## src/rtl/p1_pkg.sv

```systemverilog
// Shared types and default constants for the p1 serial pattern transmitter.
package p1_pkg;

    typedef enum logic [1:0] {
        P1_TX_IDLE  = 2'd0,
        P1_TX_SHIFT = 2'd1,
        P1_TX_PAR   = 2'd2,
        P1_TX_GAP   = 2'd3
    } p1_tx_state_e;

    localparam int P1_DATA_W  = 16;
    localparam int P1_GAP_CYC = 2;

endpackage

```

## src/rtl/p1_pattern_tx_if.sv

```systemverilog
// Valid/ready word input of the p1 pattern transmitter.
interface p1_pattern_tx_if #(
    parameter int DATA_W = 16,
    parameter int LEN_W  = $clog2(DATA_W + 1)
);
    logic              in_valid;
    logic              in_ready;
    logic [DATA_W-1:0] in_data;
    logic [LEN_W-1:0]  in_len;

    modport master (output in_valid, output in_data, output in_len, input  in_ready);
    modport slave  (input  in_valid, input  in_data, input  in_len, output in_ready);
endinterface

```

## src/rtl/p1_tx_shifter.sv

```systemverilog
// Left-shift register with a remaining-bit down-counter; the load window
// left-aligns bits [len-1:0] so the MSB of the window comes out first.
module p1_tx_shifter #(
    parameter int DATA_W = 16,
    parameter int LEN_W  = $clog2(DATA_W + 1)
) (
    input  logic              clk,
    input  logic              rst_n,
    input  logic              load,
    input  logic              shift,
    input  logic [DATA_W-1:0] load_data,
    input  logic [LEN_W-1:0]  load_len,
    output logic              load_msb,
    output logic              msb,
    output logic              last,
    output logic              empty
);
    logic [DATA_W-1:0] aligned;
    logic [DATA_W-1:0] sh_q, sh_d;
    logic [LEN_W-1:0]  cnt_q, cnt_d;

    // load_len is already clamped to 1..DATA_W by the caller
    assign aligned  = load_data << (LEN_W'(DATA_W) - load_len);
    assign load_msb = aligned[DATA_W-1];
    assign msb      = sh_q[DATA_W-1];
    assign last     = (cnt_q == LEN_W'(1));
    assign empty    = (cnt_q == '0);

    always_comb begin
        sh_d  = sh_q;
        cnt_d = cnt_q;
        if (load) begin
            sh_d  = aligned << 1;
            cnt_d = load_len - LEN_W'(1);
        end else if (shift) begin
            sh_d  = sh_q << 1;
            cnt_d = cnt_q - LEN_W'(1);
        end
    end

    always_ff @(posedge clk or negedge rst_n) begin
        if (!rst_n) begin
            sh_q  <= '0;
            cnt_q <= '0;
        end else begin
            sh_q  <= sh_d;
            cnt_q <= cnt_d;
        end
    end
endmodule

```

## src/rtl/p1_pattern_tx.sv

```systemverilog
// p1 serial pattern transmitter: words in over valid/ready, MSB-first bits out on X.
// Define P1_TX_PARITY_EN to append one even-parity bit after the data bits.
//
// state | meaning
// IDLE  | ready for a word, X at idle level
// SHIFT | data bits on X
// PAR   | even-parity bit on X (parity build only)
// GAP   | idle level for GAP_CYC cycles before the next word
module p1_pattern_tx
    import p1_pkg::*;
#(
    parameter int   DATA_W   = P1_DATA_W,
    parameter int   LEN_W    = $clog2(DATA_W + 1),
    parameter int   GAP_CYC  = P1_GAP_CYC,
    parameter logic IDLE_BIT = 1'b0
) (
    input  logic            clk,
    input  logic            rst_n,
    p1_pattern_tx_if.slave  in_if,
    output logic            X,
    output logic            tx_active,
    output logic            done
);
    localparam int GAP_W = (GAP_CYC > 1) ? $clog2(GAP_CYC) : 1;
`ifdef P1_TX_PARITY_EN
    localparam bit PAR_EN = 1'b1;
`else
    localparam bit PAR_EN = 1'b0;
`endif

    p1_tx_state_e     state_q, state_d;
    logic             x_q, x_d;
    logic             act_q, act_d;
    logic             done_q, done_d;
    logic [GAP_W-1:0] gap_q, gap_d;
`ifdef P1_TX_PARITY_EN
    logic             par_q, par_d;
`endif

    logic             accept, load, shift;
    logic             load_msb, sh_msb, sh_last, sh_empty;
    logic [LEN_W-1:0] eff_len;

    // Ready drops combinationally with reset so nothing is accepted while held in reset
    assign in_if.in_ready = rst_n && (state_q == P1_TX_IDLE);
    assign accept         = in_if.in_valid && in_if.in_ready;
    assign eff_len        = ((in_if.in_len == '0) || (in_if.in_len > LEN_W'(DATA_W)))
                            ? LEN_W'(DATA_W) : in_if.in_len;

    p1_tx_shifter #(.DATA_W(DATA_W), .LEN_W(LEN_W)) u_shifter (
        .clk       (clk),
        .rst_n     (rst_n),
        .load      (load),
        .shift     (shift),
        .load_data (in_if.in_data),
        .load_len  (eff_len),
        .load_msb  (load_msb),
        .msb       (sh_msb),
        .last      (sh_last),
        .empty     (sh_empty)
    );

    always_comb begin
        state_d = state_q;
        x_d     = IDLE_BIT;
        act_d   = 1'b0;
        done_d  = 1'b0;
        gap_d   = gap_q;
        load    = 1'b0;
        shift   = 1'b0;
`ifdef P1_TX_PARITY_EN
        par_d   = par_q;
`endif
        case (state_q)
            P1_TX_IDLE: begin
                if (accept) begin
                    load    = 1'b1;
                    x_d     = load_msb;
                    act_d   = 1'b1;
                    done_d  = (eff_len == LEN_W'(1)) && !PAR_EN;
                    state_d = P1_TX_SHIFT;
`ifdef P1_TX_PARITY_EN
                    par_d   = load_msb;
`endif
                end
            end
            P1_TX_SHIFT: begin
                if (!sh_empty) begin
                    shift  = 1'b1;
                    x_d    = sh_msb;
                    act_d  = 1'b1;
                    done_d = sh_last && !PAR_EN;
`ifdef P1_TX_PARITY_EN
                    par_d  = par_q ^ sh_msb;
`endif
                end else begin
`ifdef P1_TX_PARITY_EN
                    x_d     = par_q;
                    act_d   = 1'b1;
                    done_d  = 1'b1;
                    state_d = P1_TX_PAR;
`else
                    if (GAP_CYC == 0) begin
                        state_d = P1_TX_IDLE;
                    end else begin
                        state_d = P1_TX_GAP;
                        gap_d   = GAP_W'(GAP_CYC - 1);
                    end
`endif
                end
            end
`ifdef P1_TX_PARITY_EN
            P1_TX_PAR: begin
                if (GAP_CYC == 0) begin
                    state_d = P1_TX_IDLE;
                end else begin
                    state_d = P1_TX_GAP;
                    gap_d   = GAP_W'(GAP_CYC - 1);
                end
            end
`endif
            P1_TX_GAP: begin
                if (gap_q == '0) begin
                    state_d = P1_TX_IDLE;
                end else begin
                    gap_d = gap_q - GAP_W'(1);
                end
            end
            default: state_d = P1_TX_IDLE;
        endcase
    end

    always_ff @(posedge clk or negedge rst_n) begin
        if (!rst_n) begin
            state_q <= P1_TX_IDLE;
            x_q     <= IDLE_BIT;
            act_q   <= 1'b0;
            done_q  <= 1'b0;
            gap_q   <= '0;
`ifdef P1_TX_PARITY_EN
            par_q   <= 1'b0;
`endif
        end else begin
            state_q <= state_d;
            x_q     <= x_d;
            act_q   <= act_d;
            done_q  <= done_d;
            gap_q   <= gap_d;
`ifdef P1_TX_PARITY_EN
            par_q   <= par_d;
`endif
        end
    end

    assign X         = x_q;
    assign tx_active = act_q;
    assign done      = done_q;
endmodule
```

## src/flat_wrapper.sv

```systemverilog
// flat-port wrapper written by rule: the top's interface ports become plain ports
module p1_pattern_tx_flat import p1_pkg::*;
#(
    parameter int   DATA_W   = P1_DATA_W,
    parameter int   LEN_W    = $clog2(DATA_W + 1),
    parameter int   GAP_CYC  = P1_GAP_CYC,
    parameter logic IDLE_BIT = 1'b0
)
  (clk, rst_n, X, tx_active, done, in_if_in_valid, in_if_in_data, in_if_in_len, in_if_in_ready);
  p1_pattern_tx_if #(.DATA_W(DATA_W), .LEN_W(LEN_W)) in_if_i ();
  input  logic clk;
  input  logic rst_n;
  output logic X;
  output logic tx_active;
  output logic done;
  input wire logic [$bits(in_if_i.in_valid)-1:0] in_if_in_valid;
  input wire logic [$bits(in_if_i.in_data)-1:0] in_if_in_data;
  input wire logic [$bits(in_if_i.in_len)-1:0] in_if_in_len;
  output wire logic [$bits(in_if_i.in_ready)-1:0] in_if_in_ready;
  assign in_if_i.in_valid = in_if_in_valid;
  assign in_if_i.in_data = in_if_in_data;
  assign in_if_i.in_len = in_if_in_len;
  assign in_if_in_ready = in_if_i.in_ready;
  p1_pattern_tx #(.DATA_W(DATA_W), .LEN_W(LEN_W), .GAP_CYC(GAP_CYC), .IDLE_BIT(IDLE_BIT)) u_core (.clk(clk), .rst_n(rst_n), .in_if(in_if_i), .X(X), .tx_active(tx_active), .done(done));
endmodule
```

## config.mk

```make
export PLATFORM = asap7
export DESIGN_NAME = p1_pattern_tx_flat
export DESIGN_NICKNAME = d
export VERILOG_FILES = /design/src/rtl/p1_pkg.sv /design/src/rtl/p1_pattern_tx_if.sv /design/src/rtl/p1_tx_shifter.sv /design/src/rtl/p1_pattern_tx.sv /design/src/flat_wrapper.sv
export SDC_FILE = /design/constraint.sdc
export NUM_CORES = 1
export LEC_CHECK = 0
export ABC_CLOCK_PERIOD_IN_PS = 220
export BUFFER_PORTS_ARGS = -buffer_cell BUFx2_ASAP7_75t_R
export CAP_MARGIN = 10
export CORE_ASPECT_RATIO = 0.8
export CORE_MARGIN = 1.5
export CORE_UTILIZATION = 53
export CORNER = BC
export CTS_BUF_LIST = BUFx8_ASAP7_75t_R BUFx16f_ASAP7_75t_R
export DETAILED_ROUTE_END_ITERATION = 8
export HOLD_SLACK_MARGIN = 8.0
export PLACE_DENSITY = 0.88
export SYNTH_ARGS = -nofsm -noshare
export SYNTH_HDL_FRONTEND = slang
export SYNTH_SLANG_ARGS = --single-unit
```

## constraint.sdc

```tcl
# times in ps, capacitances in fF
create_clock -name clk -period 220 [get_ports clk]
set_clock_uncertainty 5 [all_clocks]
set_input_delay 0 -clock clk [delete_from_list [all_inputs] [get_ports clk]]
set_output_delay 0 -clock clk [all_outputs]
set_load 10 [all_outputs]
```

==> impl_metrics.env, run 1 <==
export IMPL_swShare=0.384
export IMPL_min_period_over_period=0.972
export IMPL_clk_pin_slew_worst_paths_ps=14
export IMPL_cts_tree="built"
export IMPL_grt_pass1_vias=2266
export IMPL_dpl_hpwl_um=513
export IMPL_grt_use_total=0.0705
export IMPL_synth_comb_area_leader="compound AO/OA/AOI/OAI gates"
export IMPL_synth_area_leaders="DFFASRHQNx1 (31%), AO221x1 (8.2%), OA21x2 (7.9%), AO21x1 (6.0%), OA211x2 (4.4%)"
export IMPL_period_minus_slack_ps=214
export IMPL_ys_flop_type="DFFASRHQNx1"
export IMPL_via_per_inst=7.36
export IMPL_timing_rr_start="u_core.state_q[0]"
export IMPL_antenna_left=0
export IMPL_crit_arrival_ps=241
export IMPL_cts_sinks=26
export IMPL_ys_warn_count=1
export IMPL_worstMarginPinSlew_ps=86.5
export IMPL_finalHoldViolCount=0
export IMPL_clockRootBuffer="BUFx8"
export IMPL_holdCritPathClass="in -> reg"
export IMPL_clk_latency_ps=36
export IMPL_required_ps=247
export IMPL_drive_above_1_share=0.414
export IMPL_dp_cells=342
export IMPL_grt_pass1_wl_um=1100
export IMPL_crit_top_cell="OA211x2"
export IMPL_max_vdd_ir_drop_mv=8.26
export IMPL_cts_buffers=3
export IMPL_syn_area_per_cell_um2=0.133
export IMPL_setup_violations=0
export IMPL_power_frac_clock=0.097
export IMPL_worstSetupPathType="reg -> reg"
export IMPL_startpoint="u_core.state_q[0]"
export IMPL_maxSlewHeadroom=0.730
export IMPL_path_cells="AND3x1 > AND2x4 > OA211x2 > OA211x2 > OR4x1 > AO22x2"
export IMPL_fin_tns_setup_ps=0
export IMPL_async_flop_share=1.00
export IMPL_synthDistinctLibCells=39
export IMPL_cp_slowest_stage_delay_ps=50
export IMPL_synth_seq_cells=26
export IMPL_rows=25
export IMPL_place_congestion=0.536
export IMPL_area_growth_pct=19.8
export IMPL_first_pass_iters=3
export IMPL_cp_num_buf_inv=0
export IMPL_die_w_um=11.7
export IMPL_synth_xor_area_frac=0.0204
export IMPL_coreArea_um2=58.3
export IMPL_cts_buffer_depth=2
export IMPL_cap_violations=0
export IMPL_r2r_end="u_core.u_shifter.sh_q[13]"
export IMPL_start_util=0.551
export IMPL_yosysTopAreaCell="DFFASRHQNx1"
export IMPL_yosys_area_share_simple=0.195
export IMPL_p_sw_w=0.000490
export IMPL_r2r_setup_slack_ps=6
export IMPL_maxSlewViolCount=0
export IMPL_combPwrFrac=0.621
export IMPL_slowest_stage="DFFASRHQNx1"
export IMPL_portBuffers=27
export IMPL_design_power_total_w=0.00128
export IMPL_drcViolationCount=0
export IMPL_synth_top_area_share=0.307
export IMPL_wl_m2_um=244
export IMPL_fmax_ghz=4.68
export IMPL_avgRoutedWirePerCell_um=1.87
export IMPL_ioPinCount=28
export IMPL_worstRegToRegCells=6
export IMPL_synth_compound_area_share=0.391
export IMPL_critPathTopFamily="compound AO/OA/AOI/OAI gates"
export IMPL_crit_path_start_kind="register"
export IMPL_synth_area_um2=32.1
export IMPL_finalNetCount=339
export IMPL_dr_total_vias=2678
export IMPL_drt_iter0_markers=97
export IMPL_wl_m3_um=318
export IMPL_p_leak_nw=19.7
export IMPL_whs_ps=9.29
export IMPL_gr_total_overflow=0
export IMPL_seqPwrFrac=0.282
export IMPL_grt_max_degree=27
export IMPL_internal_power_w=0.000786
export IMPL_instances_no_fill=364
export IMPL_diodes=0
export IMPL_htree_levels=1
export IMPL_rsz0062_at_grt="no"
export IMPL_die_area_um2=117
export IMPL_critical_path_max_fanout=11
export IMPL_outcome="completed"
export IMPL_critPathCapture="u_core.u_shifter.sh_q[13]"
export IMPL_synthAdderAreaFrac=0
export IMPL_wl_um=679
export IMPL_synth_seq_area_share=0.307
export IMPL_critical_path_cell_count=6
export IMPL_p_per_area_nw_per_um2=33100
export IMPL_syn_inst=242
export IMPL_dr_wl_m4_um=97
export IMPL_critPathCaptureType="register"
export IMPL_die_h_um=9.96
## layout by cell type (no fill, tap or decap), types with 2 or more instances in the layout
| cell type | count |
|---|---|
| OR2x2 | 3 |
| AND2x2 | 9 |
| AND3x1 | 14 |
| OR4x1 | 3 |
| BUFx3 | 13 |
| OA21x2 | 25 |
| INVx1 | 26 |
| AO21x1 | 22 |
| NOR3x1 | 2 |
| OAI21x1 | 3 |
| NAND2x1 | 11 |
| XOR2x2 | 2 |
| TIEHIx1 | 26 |
| AOI22x1 | 3 |
| BUFx6f | 2 |
| OA211x2 | 12 |
| NOR2x1 | 3 |
| BUFx8 | 3 |
| DFFASRHQNx1 | 26 |
| AND4x1 | 7 |
| AO221x1 | 18 |
| AO211x2 | 5 |
| OR3x1 | 6 |
| BUFx2 | 45 |
| AOI21x1 | 3 |
| AO32x1 | 5 |
## cells by family after synthesis
family | after synthesis
flops | 26
compound gates | 103
xor+xnor | 4
simple gates | 64
buf+inv | 44
other cells | 1
## sequential cells by signal (all words and copies together), names as in the netlist
register,cells
u_core.u_shifter.sh_q,15
u_core.u_shifter.cnt_q,5
u_core.state_q,2
u_core.X,1
u_core.done,1
u_core.gap_q,1
u_core.tx_active,1
## final cells by class
class	instances	area, um2
sequential	26	9.86
inverter	27	1.20
timing repair buffer	60	4.71
multi-input combinational	171	19.6
tap	50	1.46
fill	289	19.8
clock buffer	3	0.525
tie	26	1.14
clock inverter	1	0.0729
## how the worst min path moves through the flow
| stage | end | startpoint | slack (ps) | depth (start not counted) |
|---|---|---|---|---|
| final | u_core.u_shifter.sh_q[10] | in_if_in_data[4] | 9 | 6 |
| after global routing | u_core.u_shifter.sh_q[13] | in_if_in_len[2] | 11 | 4 |
| after floorplan | u_core.X | rst_n | -22 | 0 |
| after global placement | u_core.state_q[1] | rst_n | 14 | 2 |
| after detailed placement | u_core.state_q[1] | rst_n | 14 | 2 |
| after CTS | u_core.u_shifter.sh_q[13] | in_if_in_len[2] | 9 | 4 |
## through the flow
stage,setup slack (ps),utilization,area (um2)
6_report,6.27,0.660,38.5
3_3_place_gp,13.5,0.627,36.6
2_1_floorplan,0.159,-,33.5
3_5_place_dp,11.4,0.627,36.6
5_1_grt,2.07,0.660,38.5
4_1_cts,2.79,0.660,38.5
## synth_stat cells, types with 2 or more instances
library cell,instances
AO211x2,5
NOR3x1,2
OR2x2,3
OR4x1,3
AND3x1,14
AOI21x1,3
INVx1,27
XOR2x2,2
AO221x1,18
DFFASRHQNx1,26
NAND2x1,11
AOI22x1,3
AO21x1,22
BUFx2,11
BUFx6f,4
NOR2x1,3
OR3x1,6
AND2x2,10
AND4x1,7
OA211x2,12
OAI21x1,3
OA21x2,25
BUFx3,2
AO32x1,5
## repair_timing
item,4_1_cts,5_1_grt
setup buffers,0,0
hold buffers,18,0
resized for setup,0,1
setup endpoints to repair,0,1
hold endpoints to repair,40,0
## power by group through the flow
stage               Sequential [W]  Clock, W  Combinational (W)
floorplan                 0.000367         0           0.000652
global placement          0.000362         0           0.000758
detailed placement        0.000363         0           0.000765
CTS                       0.000359  0.000124           0.000784
global route              0.000364  0.000127           0.000821
finish                    0.000360  0.000124           0.000793
## worst reg2reg max path, stage delays in order (launching register included)
cell         delay [ps]
DFFASRHQNx1          50
AND3x1               24
AND2x4               24
OA211x2              34
OA211x2              28
OR4x1                26
AO22x2               19
## metal layers
metal  share of wire  vias to the layer above  global-route usage
M6                 0                        0                   0
M4              0.14                       13              0.0168
M3              0.47                      230               0.128
M1                 -                     1022                   -
M7                 0                        -                   0
M2              0.36                     1413               0.180
M5             0.028                        0              0.0179
(Power assumes the default switching activity.)
==> run 2: changes to the inputs <==
Settings changed: CORE_UTILIZATION 53 to 40, PLACE_DENSITY 0.88 to 0.72.
==> run 2 against run 1 <==
Against the previous run:
- clock power about the same
- count of clock-buffer cells in the layout unchanged
- first-iteration DRC count decreased by 3.1%
- sequential cell count unchanged
- cell count increased by 2.2%
- hold slack improved by 0.28 ps
- sequential share of layout area decreased by 0.068 points
- worst setup slack improved by 3.1 ps
- wire length increased by 5.2%
- cell area increased by 0.26%
- total power decreased by 1.5%
- critical endpoint is now u_core.done
- largest power group unchanged
==> impl_metrics.env, run 2 (same netlist as run 1, synthesis figures left out) <==
export IMPL_outcome="completed"
export IMPL_p_leak_nw=19.7
export IMPL_clk_latency_ps=36
export IMPL_required_ps=238
export IMPL_rows=29
export IMPL_r2r_setup_slack_ps=9
export IMPL_path_cells="AND3x1 > NAND2x1 > BUFx3 > OR5x1 > BUFx2 > NAND2x1 > BUFx2"
export IMPL_gr_total_overflow=0
export IMPL_fin_area_um2=38.6
export IMPL_maxSlewViolCount=0
export IMPL_fin_tns_setup_ps=0
export IMPL_cts_buffers=3
export IMPL_slowest_stage="DFFASRHQNx1"
export IMPL_dpl_instance_area_um2=36.7
export IMPL_crit_arrival_ps=229
export IMPL_start_util=0.411
export IMPL_worstSetupPathType="reg -> reg"
export IMPL_grt_pass1_vias=2363
export IMPL_critPathTopFamily="simple AND/OR/NAND/NOR gates"
export IMPL_avgRoutedWirePerCell_um=1.92
export IMPL_holdCritPathClass="in -> reg"
export IMPL_cts_sinks=26
export IMPL_reg_top3="u_core.u_shifter.sh_q x15, u_core.u_shifter.cnt_q x5, u_core.state_q x2"
export IMPL_grt_busiest_layer="M2"
export IMPL_worstMarginPinSlew_ps=88.8
export IMPL_cts_tree="built"
export IMPL_p_per_area_nw_per_um2=32500
export IMPL_dp_cells=350
export IMPL_post_cts_setup_buffer_count=0
export IMPL_fmax_ghz=4.75
export IMPL_dpl_hpwl_um=556
export IMPL_drive_above_1_share=0.411
export IMPL_place_congestion=0.562
export IMPL_cap_violations=0
export IMPL_max_vdd_ir_drop_mv=9.21
export IMPL_wl_um=714
export IMPL_layout_common_cells="BUFx2 (45), INVx1 (27), DFFASRHQNx1 (26), TIEHIx1 (26), OA21x2 (25)"
export IMPL_rsz0062_at_grt="no"
export IMPL_clk_pin_slew_worst_paths_ps=14
export IMPL_via_per_inst=7.18
export IMPL_antenna_left=0
export IMPL_critical_path_cell_count=7
export IMPL_use_m3=0.104
export IMPL_cts_resized=0
export IMPL_area_growth_pct=20.1
export IMPL_die_area_um2=143
export IMPL_diodes=0
export IMPL_cts_buffer_depth=2
export IMPL_portBuffers=27
export IMPL_fin_util=0.494
export IMPL_critical_path_max_fanout=6
export IMPL_coreArea_um2=78.2
export IMPL_period_minus_slack_ps=211
export IMPL_grt_max_degree=27
export IMPL_cp_num_buf_inv=3
export IMPL_drcViolationCount=0
export IMPL_cp_slowest_stage_delay_ps=49
export IMPL_die_h_um=11.0
export IMPL_first_pass_iters=4
export IMPL_worstRegToRegCells=7
export IMPL_setup_violations=0
export IMPL_use_m4=0.0162
export IMPL_die_w_um=13.0
export IMPL_grt_pass1_wl_um=1160
export IMPL_dr_total_vias=2671
export IMPL_finalHoldViolCount=0
export IMPL_grt_use_total=0.0605
export IMPL_crit_path_start_kind="register"
export IMPL_maxSlewHeadroom=0.722
export IMPL_min_period_over_period=0.957
export IMPL_largest_register="u_core.u_shifter.sh_q"
export IMPL_drt_iter0_markers=94
export IMPL_critPathCaptureType="register"
export IMPL_largest_register_ffs=15
export IMPL_hold_path_depth=4
export IMPL_hold_buffers=18
export IMPL_final_common_cell="BUFx2"
export IMPL_clockRootBuffer="BUFx8"
export IMPL_finalNetCount=339
export IMPL_ioPinCount=28
export IMPL_instances_no_fill=372
export IMPL_htree_levels=1
export IMPL_grtUsagem2=0.162
run 2: where the power goes:
| group | internal [W] | switching, W |
|---|---|---|
| Clock | 0.0000646 | 0.0000595 |
| Sequential | 0.000310 | 0.0000522 |
| Combinational | 0.000401 | 0.000369 |
| Total | 0.000776 | 0.000480 |
run 2: path summary, 6_finish.rpt:
| check | to | startpoint |
|---|---|---|
| setup / recovery | u_core.done | u_core.state_q[0] |
| max in group asynchronous | u_core.u_shifter.sh_q[14] | rst_n |
| setup reg to reg | u_core.done | u_core.state_q[0] |
| min in group asynchronous | u_core.state_q[1] | rst_n |
| hold / removal | u_core.u_shifter.sh_q[13] | in_if_in_len[2] |
| hold reg to reg | u_core.u_shifter.sh_q[10] | u_core.u_shifter.sh_q[10] |
run 2: worst register-to-register path: cells and delay by family, from the launching register on:
| kind | cells | stage delay, ps |
|---|---|---|
| simple gates | 4 | 92 |
| buf+inv | 3 | 52 |
| flops | 1 | 49 |
run 2: final cells by class:
| type | instances | area (um2) |
|---|---|---|
| fillers | 416 | 39.6 |
| multi-input cells | 171 | 19.6 |
| flip-flops and latches | 26 | 9.86 |
| repair buffers | 60 | 4.59 |
| well taps | 58 | 1.69 |
| inverters | 27 | 1.18 |
| tie cells | 26 | 1.14 |
| clock buffers | 3 | 0.525 |
| clock inverters | 1 | 0.0729 |
run 2: through the flow:
step	setup slack, ps	total power, W	hold slack [ps]
after floorplan	0.159	0.00102	-21.9
final	9.38	0.00126	9.58
after global routing	3.19	0.00130	10.2
after CTS	11.7	0.00126	9.06
after detailed placement	13.9	0.00112	14.5
after global placement	14.1	0.00112	13.6
run 2: layer usage:
| layer | up-vias | share of wire | wire length [um] |
|---|---|---|---|
| M1 | 1022 | - | - |
| M2 | 1421 | 0.41 | 295 |
| M3 | 210 | 0.44 | 311 |
| M4 | 16 | 0.13 | 93 |
| M5 | 2 | 0.020 | 14 |
| M6 | 0 | 0 | 0 |
| M7 | - | 0 | 0 |
